--- config.mk ---
export PLATFORM = ihp-sg13g2
export DESIGN_NAME = retire_buffer_flat
export DESIGN_NICKNAME = d
export VERILOG_FILES = /design/src/rtl/rv_wb_pkg.sv /design/src/rtl/retire_buffer_if.sv /design/src/rtl/retire_slot_file.sv /design/src/rtl/retire_buffer.sv /design/src/flat_wrapper.sv
export SDC_FILE = /design/constraint.sdc
export NUM_CORES = 1
export LEC_CHECK = 0
export ABC_AREA = 1
export BUFFER_PORTS_ARGS = -buffer_cell sg13g2_buf_2
export CAP_MARGIN = 10
export CORE_MARGIN = 20
export CORE_UTILIZATION = 55
export CTS_CLUSTER_SIZE = 7
export DETAILED_ROUTE_END_ITERATION = 8
export PLACE_DENSITY = 0.83
export SYNTH_ARGS = -nofsm -noshare
export SYNTH_HDL_FRONTEND = slang
export SYNTH_SLANG_ARGS = --single-unit
--- constraint.sdc ---
create_clock -name clk -period 2.1 [get_ports clk]
set_input_delay 0.315 -clock clk [delete_from_list [all_inputs] [get_ports clk]]
set_output_delay 0.315 -clock clk [all_outputs]
set_load 0.1 [all_outputs]
--- src/rtl/rv_wb_pkg.sv ---
// Shared types and width helpers for the retire buffer.
package rv_wb_pkg;

    localparam int unsigned RaddrMax = 5;
    localparam int unsigned DataW    = 32;

    // Register address width: 16-entry regfile when embedded, else 32.
    function automatic int unsigned raddr_w(input int unsigned embedded);
        return (embedded != 0) ? 4 : 5;
    endfunction

    function automatic int unsigned wb_tag_w(input int unsigned depth);
        return $clog2(depth);
    endfunction

    // Slot payload. The address field is sized for the wider regfile.
    typedef struct packed {
        logic [RaddrMax-1:0] addr;
        logic [DataW-1:0]    data;
    } slot_t;

endpackage

--- src/rtl/retire_buffer_if.sv ---
// Issue/completion/writeback/forwarding bundle between dispatch, execute and regfile.
interface retire_buffer_if #(
    parameter int unsigned embedded = 1,
    parameter int unsigned wb_depth = 16
) ();
    import rv_wb_pkg::*;

    localparam int unsigned RaddrW = raddr_w(embedded);
    localparam int unsigned TagW   = wb_tag_w(wb_depth);

    logic              IssueValid;
    logic              IssueFull;
    logic              CplValid;
    logic [TagW-1:0]   CplTag;
    logic [RaddrW-1:0] CplAddr;
    logic [31:0]       CplData;
    logic [RaddrW-1:0] WbAddr;
    logic [TagW-1:0]   WbTag;
    logic [31:0]       RdData;
    logic [TagW-1:0]   Rs1Tag;
    logic [TagW-1:0]   Rs2Tag;
    logic [31:0]       Rs1Fwd;
    logic [31:0]       Rs2Fwd;
    logic              Rs1FwdValid;
    logic              Rs2FwdValid;
    logic              CplErr;

    modport master (
        output IssueValid, CplValid, CplTag, CplAddr, CplData, Rs1Tag, Rs2Tag,
        input  IssueFull, WbAddr, WbTag, RdData, Rs1Fwd, Rs2Fwd, Rs1FwdValid, Rs2FwdValid,
               CplErr
    );

    modport slave (
        input  IssueValid, CplValid, CplTag, CplAddr, CplData, Rs1Tag, Rs2Tag,
        output IssueFull, WbAddr, WbTag, RdData, Rs1Fwd, Rs2Fwd, Rs1FwdValid, Rs2FwdValid,
               CplErr
    );

endinterface

--- src/rtl/retire_slot_file.sv ---
// Tag-indexed slot storage: one write port, one clear port, three read ports.
module retire_slot_file
    import rv_wb_pkg::*;
#(
    parameter int unsigned Depth = 16,
    parameter int unsigned TagW  = wb_tag_w(Depth)
) (
    input  logic             clk,
    input  logic             rst,
    input  logic             i_wr_en,
    input  logic [TagW-1:0]  i_wr_tag,
    input  slot_t            i_wr_slot,
    output logic             o_wr_busy,
    input  logic             i_clr_en,
    input  logic [TagW-1:0]  i_clr_tag,
    input  logic [TagW-1:0]  i_head_tag,
    output logic             o_head_valid,
    output slot_t            o_head_slot,
    input  logic [TagW-1:0]  i_rs1_tag,
    output logic             o_rs1_valid,
    output logic [DataW-1:0] o_rs1_data,
    input  logic [TagW-1:0]  i_rs2_tag,
    output logic             o_rs2_valid,
    output logic [DataW-1:0] o_rs2_data
);

    logic [Depth-1:0] r_valid;
    slot_t            r_slot [Depth];

    // Valid bits: cleared on retirement, set on an accepted completion.
    always_ff @(posedge clk or negedge rst) begin
        if (!rst) begin
            r_valid <= '0;
        end else begin
            if (i_clr_en) r_valid[i_clr_tag] <= 1'b0;
            if (i_wr_en)  r_valid[i_wr_tag]  <= 1'b1;
        end
    end

    // Payload storage; unreset because every read is qualified by its valid bit.
    always_ff @(posedge clk) begin
        if (i_wr_en) r_slot[i_wr_tag] <= i_wr_slot;
    end

    // Combinational read ports.
    always_comb begin
        o_wr_busy    = r_valid[i_wr_tag];
        o_head_valid = r_valid[i_head_tag];
        o_head_slot  = r_slot[i_head_tag];
        o_rs1_valid  = r_valid[i_rs1_tag];
        o_rs1_data   = r_slot[i_rs1_tag].data;
        o_rs2_valid  = r_valid[i_rs2_tag];
        o_rs2_data   = r_slot[i_rs2_tag].data;
    end

endmodule

--- src/rtl/retire_buffer.sv ---
// In-order retirement of out-of-order completions, with operand forwarding.
module retire_buffer
    import rv_wb_pkg::*;
#(
    parameter int unsigned embedded = 1,
    parameter int unsigned wb_depth = 16
) (
    input  logic           clk,
    input  logic           rst,
    retire_buffer_if.slave bus
);

    localparam int unsigned     RaddrW  = raddr_w(embedded);
    localparam int unsigned     TagW    = wb_tag_w(wb_depth);
    localparam int unsigned     CntW    = TagW + 1;
    localparam logic [CntW-1:0] FullCnt = CntW'(wb_depth);

    logic [TagW-1:0]  r_head, w_head_nxt;
    logic [CntW-1:0]  r_outstanding, w_outstanding_nxt;
    logic             r_cpl_err, w_cpl_err_nxt;

    logic             w_head_valid;
    slot_t            w_head_slot;
    logic             w_wr_busy;
    logic             w_rs1_valid, w_rs2_valid;
    logic [DataW-1:0] w_rs1_data, w_rs2_data;
    slot_t            w_wr_slot;
    logic             w_full, w_retire, w_issue_ok, w_issue_err, w_cpl_bad, w_cpl_ok;
    logic             w_unused_addr;

    retire_slot_file #(
        .Depth (wb_depth)
    ) u_slot_file (
        .clk          (clk),
        .rst          (rst),
        .i_wr_en      (w_cpl_ok),
        .i_wr_tag     (bus.CplTag),
        .i_wr_slot    (w_wr_slot),
        .o_wr_busy    (w_wr_busy),
        .i_clr_en     (w_retire),
        .i_clr_tag    (r_head),
        .i_head_tag   (r_head),
        .o_head_valid (w_head_valid),
        .o_head_slot  (w_head_slot),
        .i_rs1_tag    (bus.Rs1Tag),
        .o_rs1_valid  (w_rs1_valid),
        .o_rs1_data   (w_rs1_data),
        .i_rs2_tag    (bus.Rs2Tag),
        .o_rs2_valid  (w_rs2_valid),
        .o_rs2_data   (w_rs2_data)
    );

    // Accept/reject decisions for this cycle's issue and completion.
    always_comb begin
        w_full      = (r_outstanding == FullCnt);
        w_retire    = w_head_valid;
        // A retirement this cycle frees a tag, so an issue while full is still legal.
        w_issue_ok  = bus.IssueValid && (!w_full || w_retire);
        w_issue_err = bus.IssueValid && !w_issue_ok;
        w_cpl_bad   = bus.CplValid &&
                      (w_wr_busy || (bus.CplAddr == '0) || (r_outstanding == '0));
        w_cpl_ok    = bus.CplValid && !w_cpl_bad;
        w_wr_slot.addr = RaddrMax'(bus.CplAddr);
        w_wr_slot.data = bus.CplData;
    end

    // Next-state for head pointer, outstanding count and sticky error.
    always_comb begin
        w_head_nxt        = r_head;
        w_outstanding_nxt = r_outstanding;
        w_cpl_err_nxt     = r_cpl_err | w_issue_err | w_cpl_bad;
        if (w_retire) w_head_nxt = r_head + TagW'(1);
        case ({w_issue_ok, w_retire})
            2'b10:   w_outstanding_nxt = r_outstanding + CntW'(1);
            2'b01:   w_outstanding_nxt = r_outstanding - CntW'(1);
            default: w_outstanding_nxt = r_outstanding;
        endcase
    end

    // State registers; head starts at tag 1, the first tag dispatch allocates.
    always_ff @(posedge clk or negedge rst) begin
        if (!rst) begin
            r_head        <= TagW'(1);
            r_outstanding <= '0;
            r_cpl_err     <= 1'b0;
        end else begin
            r_head        <= w_head_nxt;
            r_outstanding <= w_outstanding_nxt;
            r_cpl_err     <= w_cpl_err_nxt;
        end
    end

    // Upper address bit of the slot is spare on the embedded regfile.
    assign w_unused_addr = ^w_head_slot.addr;

    assign bus.IssueFull   = w_full;
    assign bus.WbAddr      = w_head_valid ? w_head_slot.addr[RaddrW-1:0] : '0;
    assign bus.WbTag       = r_head;
    assign bus.RdData      = w_head_valid ? w_head_slot.data : '0;
    assign bus.Rs1FwdValid = w_rs1_valid;
    assign bus.Rs1Fwd      = w_rs1_valid ? w_rs1_data : '0;
    assign bus.Rs2FwdValid = w_rs2_valid;
    assign bus.Rs2Fwd      = w_rs2_valid ? w_rs2_data : '0;
    assign bus.CplErr      = r_cpl_err;

endmodule
--- src/flat_wrapper.sv ---
// flat-port wrapper written by rule: the top's interface ports become plain ports
module retire_buffer_flat import rv_wb_pkg::*;
#(
    parameter int unsigned embedded = 1,
    parameter int unsigned wb_depth = 16
)
  (clk, rst, bus_IssueValid, bus_CplValid, bus_CplTag, bus_CplAddr, bus_CplData, bus_Rs1Tag, bus_Rs2Tag, bus_IssueFull, bus_WbAddr, bus_WbTag, bus_RdData, bus_Rs1Fwd, bus_Rs2Fwd, bus_Rs1FwdValid, bus_Rs2FwdValid, bus_CplErr);
  retire_buffer_if #(.embedded(embedded), .wb_depth(wb_depth)) bus_i ();
  input  logic clk;
  input  logic rst;
  input wire logic [$bits(bus_i.IssueValid)-1:0] bus_IssueValid;
  input wire logic [$bits(bus_i.CplValid)-1:0] bus_CplValid;
  input wire logic [$bits(bus_i.CplTag)-1:0] bus_CplTag;
  input wire logic [$bits(bus_i.CplAddr)-1:0] bus_CplAddr;
  input wire logic [$bits(bus_i.CplData)-1:0] bus_CplData;
  input wire logic [$bits(bus_i.Rs1Tag)-1:0] bus_Rs1Tag;
  input wire logic [$bits(bus_i.Rs2Tag)-1:0] bus_Rs2Tag;
  output wire logic [$bits(bus_i.IssueFull)-1:0] bus_IssueFull;
  output wire logic [$bits(bus_i.WbAddr)-1:0] bus_WbAddr;
  output wire logic [$bits(bus_i.WbTag)-1:0] bus_WbTag;
  output wire logic [$bits(bus_i.RdData)-1:0] bus_RdData;
  output wire logic [$bits(bus_i.Rs1Fwd)-1:0] bus_Rs1Fwd;
  output wire logic [$bits(bus_i.Rs2Fwd)-1:0] bus_Rs2Fwd;
  output wire logic [$bits(bus_i.Rs1FwdValid)-1:0] bus_Rs1FwdValid;
  output wire logic [$bits(bus_i.Rs2FwdValid)-1:0] bus_Rs2FwdValid;
  output wire logic [$bits(bus_i.CplErr)-1:0] bus_CplErr;
  assign bus_i.IssueValid = bus_IssueValid;
  assign bus_i.CplValid = bus_CplValid;
  assign bus_i.CplTag = bus_CplTag;
  assign bus_i.CplAddr = bus_CplAddr;
  assign bus_i.CplData = bus_CplData;
  assign bus_i.Rs1Tag = bus_Rs1Tag;
  assign bus_i.Rs2Tag = bus_Rs2Tag;
  assign bus_IssueFull = bus_i.IssueFull;
  assign bus_WbAddr = bus_i.WbAddr;
  assign bus_WbTag = bus_i.WbTag;
  assign bus_RdData = bus_i.RdData;
  assign bus_Rs1Fwd = bus_i.Rs1Fwd;
  assign bus_Rs2Fwd = bus_i.Rs2Fwd;
  assign bus_Rs1FwdValid = bus_i.Rs1FwdValid;
  assign bus_Rs2FwdValid = bus_i.Rs2FwdValid;
  assign bus_CplErr = bus_i.CplErr;
  retire_buffer #(.embedded(embedded), .wb_depth(wb_depth)) u_core (.clk(clk), .rst(rst), .bus(bus_i));
endmodule
**After elaboration in Yosys (flattened, before gate mapping)**

Memories as Yosys holds them, arrays and structs flattened.
Cells that the tools add are included.

- Bitwise logic cells: 5
- $lt $le $gt $ge: 6
- $add $sub $neg: 3
- Reduce and logical (&&, ||, !) cells: 15
- Mux-type cells: 21
- Eq/ne operators: 3

Operators with widths:

| cell | number |
|---|---|
| 32-bit 2-to-1 mux | 3 |
| 16-bit 2-to-1 mux | 2 |
| 4-bit by 5-bit less-than comparator with 1-bit output, second input constant | 4 |
| 16-bit AND | 1 |
| 1-bit binary-select mux with 4-bit select | 4 |
| 16-bit NOT | 1 |
| 16-bit bitwise OR | 1 |
| 5-bit case mux with 2 select lines | 1 |
| 1-bit demux with 4-bit select | 2 |
| 4-bit by 1-bit >= comparator with 1-bit output, second input constant | 2 |
| 1-bit 2-to-1 mux | 8 |
| 1-bit logical AND | 6 |
| 5-bit by 1-bit adder with 5-bit output, second input constant | 1 |
| 5-bit == test, second input constant | 1 |
| 5-bit logical NOT | 1 |
| 5-bit by 1-bit subtractor with 5-bit output, second input constant | 1 |
| 4-bit by 1-bit adder with 4-bit output, second input constant | 1 |
| 4-bit logical NOT | 1 |
| 4-bit 2-to-1 mux | 1 |
| 1-bit logical NOT | 3 |
| 1-bit logical OR | 3 |
| 2-bit by 1-bit == test with 1-bit output, second input constant | 1 |
| 2-bit == test, second input constant | 1 |
| 1-bit bitwise OR | 2 |
| 2-bit nonzero test | 1 |

- Output and inout port bits: 108
- Register bits after elaboration: 26
- Memory bits (writable): 576
- Memories: 1

Memories:

| memory | depth | bits a word | read ports | clocked after Yosys merged registers in | write ports | line | source |
|---|---|---|---|---|---|---|---|
| u_core.u_slot_file.r_slot | 16 | 36 | 3 | 0 | 1 | retire_slot_file.sv:28 | `slot_t r_slot [Depth];` |

**Longest topological paths before layout**

Gate-level depths: netlist of run 1.

- Depth in word-level cells: 9
- Gate-level depth with buffers: 20
- Gate-level depth less buffers: 17

**Modules after synthesis**

A second synthesis of run 1 with hierarchy kept.

- Cell total of the unflattened synthesis: 6,645
- Area total of the unflattened synthesis: 82,515.3 um^2

By module, submodules not included:

| module | seq. area each (um^2) | times used | cells an instance | area an instance (um^2) |
|---|---|---|---|---|
| retire_slot_file | 29,785.2 | 1 | 6,357 | 80,065.8 |
| retire_buffer | 489.9 | 1 | 288 | 2,449.4 |

**Worst setup path after synthesis of run 1**

OpenSTA, ideal clock, no wires.

- Kind: input -> output
- Start point: input bus_Rs2Tag[0]
- End point: output bus_Rs2Fwd[10]
- Stages on the path: 14
- Path buffers: 5
- Path slack: -0.318 ns
- Data required time: 1.785 ns
- Arrival: 2.103 ns
- Path through: buf_1 inv_1 buf_2 o21ai_1 a21oi_1 nor2_1 o21ai_1 nand3_1 buf_2 nand2_1 inv_1 buf_2 buf_4 a21oi_1

- Cells in the longest elaborated chain, start to end: 3
- Elaborated cells on any way between the ends: 4

RTL lines:

| element | line | source |
|---|---|---|
| start, declared | flat_wrapper.sv:17 | `input wire logic [$bits(bus_i.Rs2Tag)-1:0] bus_Rs2Tag;` |
| 1-bit binary-select mux with 4-bit select | retire_slot_file.sv:52 | `o_rs2_valid = r_valid[i_rs2_tag];` |
| 1-bit 2-to-1 mux (not written as such) | retire_slot_file.sv:52 |  |
| via bus_Rs2FwdValid | flat_wrapper.sv:25 | `output wire logic [$bits(bus_i.Rs2FwdValid)-1:0] bus_Rs2FwdValid;` |
| 32-bit 2-to-1 mux | retire_buffer.sv:103 | `assign bus.Rs2Fwd = w_rs2_valid ? w_rs2_data : '0;` |
| end, declared | flat_wrapper.sv:23 | `output wire logic [$bits(bus_i.Rs2Fwd)-1:0] bus_Rs2Fwd;` |

The timed path passes the listed nets, and every way through them passes these cells. The select of a mux whose other input is x is not followed.

**Worst setup path in the final report of run 1**

- Start point: register u_core.u_slot_file.r_valid[14]
- End point: output bus_Rs2Fwd[0]

- Cells in the longest elaborated chain, start to end: 3

RTL lines:

| element | line | source |
|---|---|---|
| start, declared | retire_slot_file.sv:27 | `logic [Depth-1:0] r_valid;` |
| start signal, assigned | retire_slot_file.sv:33 | `r_valid <= '0;` |
| start signal, assigned by index | retire_slot_file.sv:35 | `if (i_clr_en) r_valid[i_clr_tag] <= 1'b0;` |
| start signal, assigned by index | retire_slot_file.sv:36 | `if (i_wr_en) r_valid[i_wr_tag] <= 1'b1;` |
| 1-bit binary-select mux with 4-bit select | retire_slot_file.sv:52 |  |
| 1-bit 2-to-1 mux (not written as such) | retire_slot_file.sv:52 |  |
| 32-bit 2-to-1 mux | retire_buffer.sv:103 |  |

Every way passes these cells. The select of a mux whose other input is x is not followed.

==> flow_summary.toml, run 1 <==
[clocking]
root_buffer = "buf_16"
clk_latency_ns = 0.35
numCtsBuffers = 103
htreeDepth = 4
cts_tree = "done"
cts_sinks = 602
cts_buffer_depth = 3
clkSlewWorstSetupHoldPaths_ns = 0.03

[setup_path]
arrival_ns = 1.78
end_kind = "output port"
crit_required_ns = 1.78
worstSetupPathType = "reg2out"
startpoint_type = "register"
cp_max_fo = 4

[detailed_routing]
totalWireLength_mm = 205
drc = 0
ant_nets = 0
via_count = 43478
vias_per_cell = 7.11
wl_per_cell_um = 33.6
first_pass_iters = 5
drtIter0Drc = 5094

[sta]
hold_violations = 0
rsz0062_at_grt = "yes"
relSlewSlack = 0.768
setup_violations = 0
fin_crit_ns = 2.10
worst_pin_slew_ns = 0.583
skew_ns = 0.00696
fmax_ghz = 0.476
fin_crit_sh = 1.00
worst_slack_ns = 0.000215
drv_fanout = 1
slew_viol_final = 0

[global_routing]
grt_use_total = 0.156
busiest_layer = "Metal2"
grt_max_degree = 17
grt-ovfl-total = 0
grt_pass1_wl_mm = 294
grt_use_metal4 = 0.0325
grt_pass1_vias = 39198
metal2_usage = 0.376
use_metal3 = 0.232
antenna_found_initial = 0

[power]
p_leak_uw = 3.30
pwr_density_cell_nw_per_um2 = 616
peakVddDrop_uv = 16900

[logic_synthesis]
synth_comb_area_leader = "compound AO/OA/AOI/OAI gates"
synthTopCellsByArea = "dfrbpq_1 (41%), o21ai_1 (15%), a21oi_1 (8.7%)"
synth_area_leader_cell = "dfrbpq_1"
ys_ff_latch = 602
netlist_area_um2 = 71800
avgSynthCellArea_um2 = 14.1
muxShareOfSynthArea = 0
yosys.area.top_type_share = 0.411
seq_area_frac_synth = 0.411
synth_warnings = 1
synth_xor_area_frac = 0.00162
syn_inst = 5090
yosys.area_share.simple = 0.145
synth_compound_area_frac = 0.287
ys_types = 31

[place]
port-buffer-count = 159
place_area_um2 = 80800
pre_cts_ws_ns = -0.0533
dpl.hpwl_mm = 149
gp_congestion = 0.555

[floorplan]
die_w_um = 401
core_um2 = 128000
ios = 160
taps = 0
die_y_um = 401
start_util = 0.560
row_count = 94
dieArea_um2 = 161000

[min_path]
hold_class = "in2reg"

[run_status]
status = "complete, but fails checks"
violations = "max-fanout violations"

[cells_and_area]
fin_nets = 6156
final_area_um2 = 88800
diodes = 0
area_growth_pct = 23.6
drive_gt1_frac = 0.202

[run]
maxCapViolations = 0
-- power by group --
group | total [uW] | internal [uW] | switching [uW]
clock network | 11600 | 7800 | 3800
registers | 24600 | 21400 | 3190
logic | 18600 | 7920 | 10600
-- through the flow --
stage	total power [uW]	hold slack [ns]	TNS (ns)	util	std cells
floorplan	33600	0.267	-5.86	-	5665
global placement	39300	0.278	-0.0629	0.630	5951
detailed placement	39900	0.283	-0.800	0.630	5951
CTS	52400	0.0967	-0.263	0.678	6075
global route	56400	0.108	-4.00	0.692	6112
finish	54700	0.160	0	0.692	6112
-- placed cells by master (no fill, tap or decap), drive strengths merged --
cell type  netlist  routed
a21o            12      12
a21oi          691     691
a221oi          12      12
a22oi          318     318
buf            781    1228
dfrbpq         602     602
inv            327     327
nand2          738     738
nand2b           3       3
nand3          308     308
nand3b          11      11
nand4            1       1
nor2            69      69
nor2b            6       6
nor3             2       2
nor4            36      36
o21ai         1164    1164
tiehi            1     576
xnor2            7       7
xor2             1       1
-- kinds of logic after synthesis --
family          count (synthesis)
xor+xnor                        8
flops                         602
buf+inv                      1108
other cells                     1
simple gates                 1174
compound gates               2197
-- worst paths after layout --
check	startpoint	to	slack, ns	cells after the start
worst max-delay path	u_core.u_slot_file.r_valid[14]	bus_Rs2Fwd[0]	0.0002	9
worst min-delay path	bus_CplData[28]	u_core.u_slot_file.r_slot[14][28]	0.16	3
worst max register to register	u_core.u_slot_file.r_valid[8]	u_core.u_slot_file.r_slot[6][18]	0.09	11
worst min register to register	u_core.u_slot_file.r_slot[10][32]	u_core.u_slot_file.r_slot[10][32]	0.29	2
max in group asynchronous	rst	u_core.u_slot_file.r_valid[0]	1.55	2
min in group asynchronous	rst	u_core.bus.WbTag[1]	0.24	1
-- metal layers --
| layer | up-vias | routed length, um |
|---|---|---|
| Metal1 | 19336 | - |
| Metal5 | - | 1550 |
| Metal3 | 4268 | 83400 |
| Metal4 | 232 | 33600 |
| Metal2 | 19642 | 86900 |
-- registers in the layout, summed over array words and instances, names as in the netlist --
name,flops
u_core.u_slot_file.r_slot,576
u_core.u_slot_file.r_valid,16
u_core.r_outstanding,5
u_core.bus.WbTag,4
u_core.bus.CplErr,1
-- final cells by class --
cell class / count / area [um^2]
sequential: 602 / 29500
inverter: 327 / 1880
timing repair buffer: 1115 / 15800
clock buffer: 113 / 5130
tie: 576 / 4180
fill: 5600 / 39500
multi-input combinational: 3379 / 32300
-- repair_timing --
| action | CTS | global route |
|---|---|---|
| gates resized for setup | 180 | 239 |
| setup buffers | 13 | 42 |
| gates cloned | 0 | 0 |
| hold buffers | 0 | 0 |
| endpoints found under the setup margin | 74 | 102 |
| pin swaps | 31 | 111 |
-- synth_stat cells, drive strengths merged --
| master | instances |
|---|---|
| o21ai | 1164 |
| buf | 781 |
| nand2 | 738 |
| a21oi | 691 |
| dfrbpq | 602 |
| inv | 327 |
| a22oi | 318 |
| nand3 | 308 |
| nor2 | 69 |
| nor4 | 36 |
| a21o | 12 |
| a221oi | 12 |
| nand3b | 11 |
| xnor2 | 7 |
| nor2b | 6 |
| nand2b | 3 |
| nor3 | 2 |
| nand4 | 1 |
| tiehi | 1 |
| xor2 | 1 |
-- worst max-delay path: stages (launching register included) --
cell	delay, ns
dfrbpq_2	0.20
o21ai_1	0.09
a21oi_2	0.07
nor2_1	0.07
o21ai_1	0.07
nand3_1	0.11
buf_4	0.12
buf_8	0.08
a221oi_1	0.41
buf_16	0.20
Power figures use the tool's default switching activity.
==> run 2: changes to the inputs <==
--- a/config.mk
+++ b/config.mk
@@ -13,6 +13,7 @@
 export CTS_CLUSTER_SIZE = 7
 export DETAILED_ROUTE_END_ITERATION = 8
 export PLACE_DENSITY = 0.83
+export RECOVER_POWER = 100
 export SYNTH_ARGS = -nofsm -noshare
 export SYNTH_HDL_FRONTEND = slang
 export SYNTH_SLANG_ARGS = --single-unit
==> constraint.sdc (replaced) <==
create_clock -name clk -period 2.1 [get_ports clk]
set_input_delay 0.105 -clock clk [delete_from_list [all_inputs] [get_ports clk]]
set_output_delay 0.105 -clock clk [all_outputs]
set_load 0.1 [all_outputs]
==> flow_summary.toml, run 2 (synthesized netlist as in run 1, its figures left out) <==
[power]
finalPower_uw = 51400
pwr_density_cell_nw_per_um2 = 618
p_leak_uw = 3.44
peakVddDrop_uv = 14400

[global_routing]
antenna_found_initial = 0
grt_pass1_vias = 38387
grt_pass1_wl_mm = 284
grt-ovfl-total = 0
grt_use_total = 0.150
grt_max_degree = 17

[cells_and_area]
final_common_cell = "o21ai_1"
final_cell_mix = "o21ai_1 (1164), buf_1 (716), a21oi_1 (679)"
final_area_um2 = 83100
fillCellCount = 6230
reg.largest.list = "u_core.u_slot_file.r_slot x576, u_core.u_slot_file.r_valid x16, u_core.r_outstanding x5"
stdcell_count = 6029
largest_reg_flops = 576
fin_nets = 6072
drive_gt1_frac = 0.127
area_growth_pct = 15.7
top_register = "u_core.u_slot_file.r_slot"

[clocking]
cts_tree = "done"
clk_latency_ns = 0.35
root_buffer = "buf_16"
htreeDepth = 4
cts_buffer_depth = 3
numCtsBuffers = 103
cts_sinks = 602
clkSlewWorstSetupHoldPaths_ns = 0.02

[sta]
relSlewSlack = 0.775
finalSetupTns_ns = 0
drv_fanout = 1
rsz0062_at_grt = "yes"
slew_viol_final = 0
hold_violations = 0
worst_pin_slew_ns = 0.565
fin_crit_sh = 0.979
fmax_ghz = 0.486
skew_ns = 0.00970
fin_crit_ns = 2.06
setup_violations = 0

[setup_path]
max_stage_delay_ns = 0.35
critical_path.top_delay_family = "simple AND/OR/NAND/NOR gates"
cp_num_buf_inv = 2
arrival_ns = 2.25
cp_max_fo = 8
end_kind = "register"
crit_required_ns = 2.30
worstSetupPathType = "reg2reg"
path_cells = "a22oi_1, nand2_1, a22oi_1, nand4_1, nor2b_2, nand3_1, buf_1, buf_1, o21ai_1"
startpoint = "u_core.u_slot_file.r_valid[15]"
startpoint_type = "register"
r2r_start = "u_core.u_slot_file.r_valid[15]"
critPathSlowestCell = "buf_1"

[detailed_routing]
wl_per_cell_um = 31.8
first_pass_iters = 5
totalWireLength_mm = 192
drtIter0Drc = 4275
vias_per_cell = 6.88
ant_nets = 0
drc = 0
via_count = 41480

[floorplan]
die_w_um = 401
dieArea_um2 = 161000
taps = 0
core_um2 = 128000
die_y_um = 401
row_count = 94
start_util = 0.560
ios = 160

[place]
place_area_um2 = 78600
dpl.hpwl_mm = 146
dpl.cell_count = 5876
port-buffer-count = 159
gp_congestion = 0.564

[run_status]
violations = "max-fanout violations"
status = "complete, but fails checks"

[run]
maxCapViolations = 0

[min_path]
hold_class = "in2reg"
min_from = "bus_CplData[17]"
[run 2: cell count changes in the layout (fill, tap and decap cells not counted), sizes merged]
cell	before	now
antennanp	0	1
buf	1228	1116
dlygate4sd3	0	28
[run 2: worst paths after layout]
check,to,slack [ns],cells past startpoint
setup reg to reg,u_core.u_slot_file.r_slot[13][15],0.04,9
setup / recovery,u_core.u_slot_file.r_slot[13][15],0.04,9
max in group asynchronous,u_core.bus.WbTag[2],1.28,3
hold reg to reg,u_core.u_slot_file.r_slot[8][34],0.29,2
hold / removal,u_core.u_slot_file.r_slot[3][17],0.04,3
min in group asynchronous,u_core.r_outstanding[4],0.51,2
[run 2: final cells by class]
cell class | instances | area (um^2) | share of cell area
diodes | 1 | 5.44 | 0.0000655
clock buffers | 113 | 5130 | 0.0617
inverters | 327 | 1810 | 0.0218
multi-input cells | 3379 | 31500 | 0.379
flip-flops and latches | 602 | 29500 | 0.355
tie cells | 576 | 4180 | 0.0503
repair buffers | 1031 | 11000 | 0.132
[run 2: tightest hold or removal path, stage by stage]
cell and delay, ns:
buf_2 0.08, inv_1 0.06, o21ai_1 0.08
[run 2: what timing repair did]
item	4_1_cts	5_1_grt
resized for setup	52	60
pin swaps	5	11
endpoints found under the hold margin	54	0
cloned	0	0
setup buffers	7	4
setup endpoints to repair	36	52
hold buffers	28	0
[run 2: stage by stage]
| step | util | setup WS, ns | hold WS [ns] |
|---|---|---|---|
| detailed placement | 0.613 | 0.109 | 0.282 |
| finish | 0.648 | 0.0440 | 0.0378 |
| global placement | 0.613 | 0.129 | 0.278 |
| CTS | 0.659 | 0.000145 | 0.00764 |
| global route | 0.648 | -0.0306 | 0.0210 |
| floorplan | - | 0.0518 | 0.202 |
[run 2: where the power goes]
part	switching, uW	total, uW	internal [uW]
clock network	3800	11600	7800
registers	3180	24500	21300
logic	9560	15300	5710
[run 2: metal layers]
layer / track usage / vias to the layer above / routed length (um)
Metal4: 0.0182 / 185 / 23200
Metal1: - / 19155 / -
Metal3: 0.243 / 3458 / 85100
Metal5: 0.00152 / - / 1630
Metal2: 0.348 / 18682 / 81800
==> run 3: changes to the inputs <==
--- a/config.mk
+++ b/config.mk
@@ -8,11 +8,13 @@
 export ABC_AREA = 1
 export BUFFER_PORTS_ARGS = -buffer_cell sg13g2_buf_2
 export CAP_MARGIN = 10
+export CELL_PAD_IN_SITES_DETAIL_PLACEMENT = 1
+export CELL_PAD_IN_SITES_GLOBAL_PLACEMENT = 1
 export CORE_MARGIN = 20
-export CORE_UTILIZATION = 55
+export CORE_UTILIZATION = 50
 export CTS_CLUSTER_SIZE = 7
 export DETAILED_ROUTE_END_ITERATION = 8
-export PLACE_DENSITY = 0.83
+export PLACE_DENSITY = 0.92
 export RECOVER_POWER = 100
 export SYNTH_ARGS = -nofsm -noshare
 export SYNTH_HDL_FRONTEND = slang
==> flow_summary.toml, run 3 (synthesized netlist as in run 1, its figures left out) <==
[sta]
slew_viol_final = 0
worst_slack_ns = -0.167
fin_crit_ns = 2.27
worst_pin_slew_ns = 0.449
relSlewSlack = 0.821
skew_ns = 0.0265
drv_fanout = 1
setup_violations = 203
fin_crit_sh = 1.08
hold_slack_ns = 0.0338
hold_violations = 0
rsz0062_at_grt = "yes"
fmax_ghz = 0.441
finalSetupTns_ns = -9.18

[power]
pwr_density_cell_nw_per_um2 = 665
peakVddDrop_uv = 13600
p_leak_uw = 3.37

[place]
dpl.hpwl_mm = 174
pre_cts_ws_ns = -0.0105
port-buffer-count = 159
gp_congestion = 0.550
place_area_um2 = 78600

[clocking]
cts_tree = "done"
cts_buffer_depth = 3
clk_latency_ns = 0.37
root_buffer = "buf_16"
cts_sinks = 602
numCtsBuffers = 103
clkSlewWorstSetupHoldPaths_ns = 0.03
htreeDepth = 4

[detailed_routing]
drtIter0Drc = 7854
totalWireLength_mm = 311
drc = 0
first_pass_iters = 5
ant_nets = 0
vias_per_cell = 8.32
via_count = 50657
wl_per_cell_um = 51.0

[global_routing]
grt-ovfl-total = 0
grt_use_total = 0.201
grt_max_degree = 17
grt_pass1_vias = 45591
grt_pass1_wl_mm = 402
antenna_found_initial = 1

[cells_and_area]
fin_nets = 6136
final_common_cell = "o21ai_1"
diodes = 0
reg.largest.list = "u_core.u_slot_file.r_slot x576, u_core.u_slot_file.r_valid x16, u_core.r_outstanding x5"
largest_reg_flops = 576
final_cell_mix = "o21ai_1 (1164), a21oi_1 (631), buf_1 (629)"
fillCellCount = 9550
area_growth_pct = 20.5
final_area_um2 = 86500
drive_gt1_frac = 0.166
top_register = "u_core.u_slot_file.r_slot"

[setup_path]
end_kind = "register"
arrival_ns = 2.47
worstSetupPathType = "reg2reg"
cp_max_fo = 8
startpoint_type = "register"
crit_required_ns = 2.30

[run]
maxCapViolations = 0

[floorplan]
taps = 0
die_w_um = 419
die_y_um = 419
core_um2 = 142000
start_util = 0.507
dieArea_um2 = 176000
row_count = 99
ios = 160

[run_status]
violations = "max-fanout violations, negative setup slack"
status = "complete, but fails checks"

[min_path]
hold_class = "in2reg"
run 3: repair_timing:
item | CTS | global route
hold buffers | 22 | 0
resized for setup | 99 | 262
setup endpoints to repair | 50 | 548
hold endpoints to repair | 52 | 0
cloned | 0 | 0
setup buffers | 8 | 60
pin swaps | 8 | 72
run 3: worst max-delay path, cell delays in order, from the launching register on:
cell and delay, ns:
dfrbpq_1 0.26, a22oi_1 0.21, nand2_1 0.12, a22oi_1 0.11, nand4_1 0.18, nor2b_2 0.11, buf_1 0.10, nand3_1 0.16
buf_4 0.18, buf_1 0.19, buf_1 0.27, o21ai_1 0.22
run 3: routing by layer:
layer,global-route usage,share of wire,vias to the layer above,wire [um]
Metal1,-,-,19250,-
Metal2,0.478,0.40,23847,123000
Metal3,0.276,0.37,7051,115000
Metal4,0.0738,0.22,509,69100
Metal5,0.00349,0.011,-,3410
run 3: final cells by class:
cell class	instances	area, um^2	share of cell area
clock buffers	113	5130	0.0592
inverters	327	1830	0.0212
multi-input cells	3379	32000	0.369
flip-flops and latches	602	29500	0.341
tie cells	576	4180	0.0483
repair buffers	1095	13900	0.161
run 3: path summary, 6_finish.rpt:
check                                                 start                               end  slack, ns  cells past startpoint
setup reg to reg             u_core.u_slot_file.r_valid[13]  u_core.u_slot_file.r_slot[1][24]      -0.17                     11
max in group asynchronous                               rst     u_core.u_slot_file.r_valid[1]       1.19                      3
min in group asynchronous                               rst               u_core.bus.WbTag[0]       0.48                      2
hold reg to reg            u_core.u_slot_file.r_slot[7][35]  u_core.u_slot_file.r_slot[7][35]       0.29                      2
setup / recovery             u_core.u_slot_file.r_valid[13]  u_core.u_slot_file.r_slot[1][24]      -0.17                     11
hold / removal                               bus_CplData[9]   u_core.u_slot_file.r_slot[3][9]       0.03                      3
run 3: through the flow:
stage / power [uW] / std cells / utilization
2_1_floorplan: 33400 / 5665 / -
3_3_place_gp: 39000 / 5890 / 0.555
3_5_place_dp: 40100 / 5891 / 0.555
4_1_cts: 53400 / 6034 / 0.598
5_1_grt: 58500 / 6092 / 0.611
6_report: 57600 / 6092 / 0.611
run 3: power by group:
part | internal (uW) | switching [uW]
sequential | 21300 | 4020
combinational | 7090 | 12800
clock | 7810 | 4530
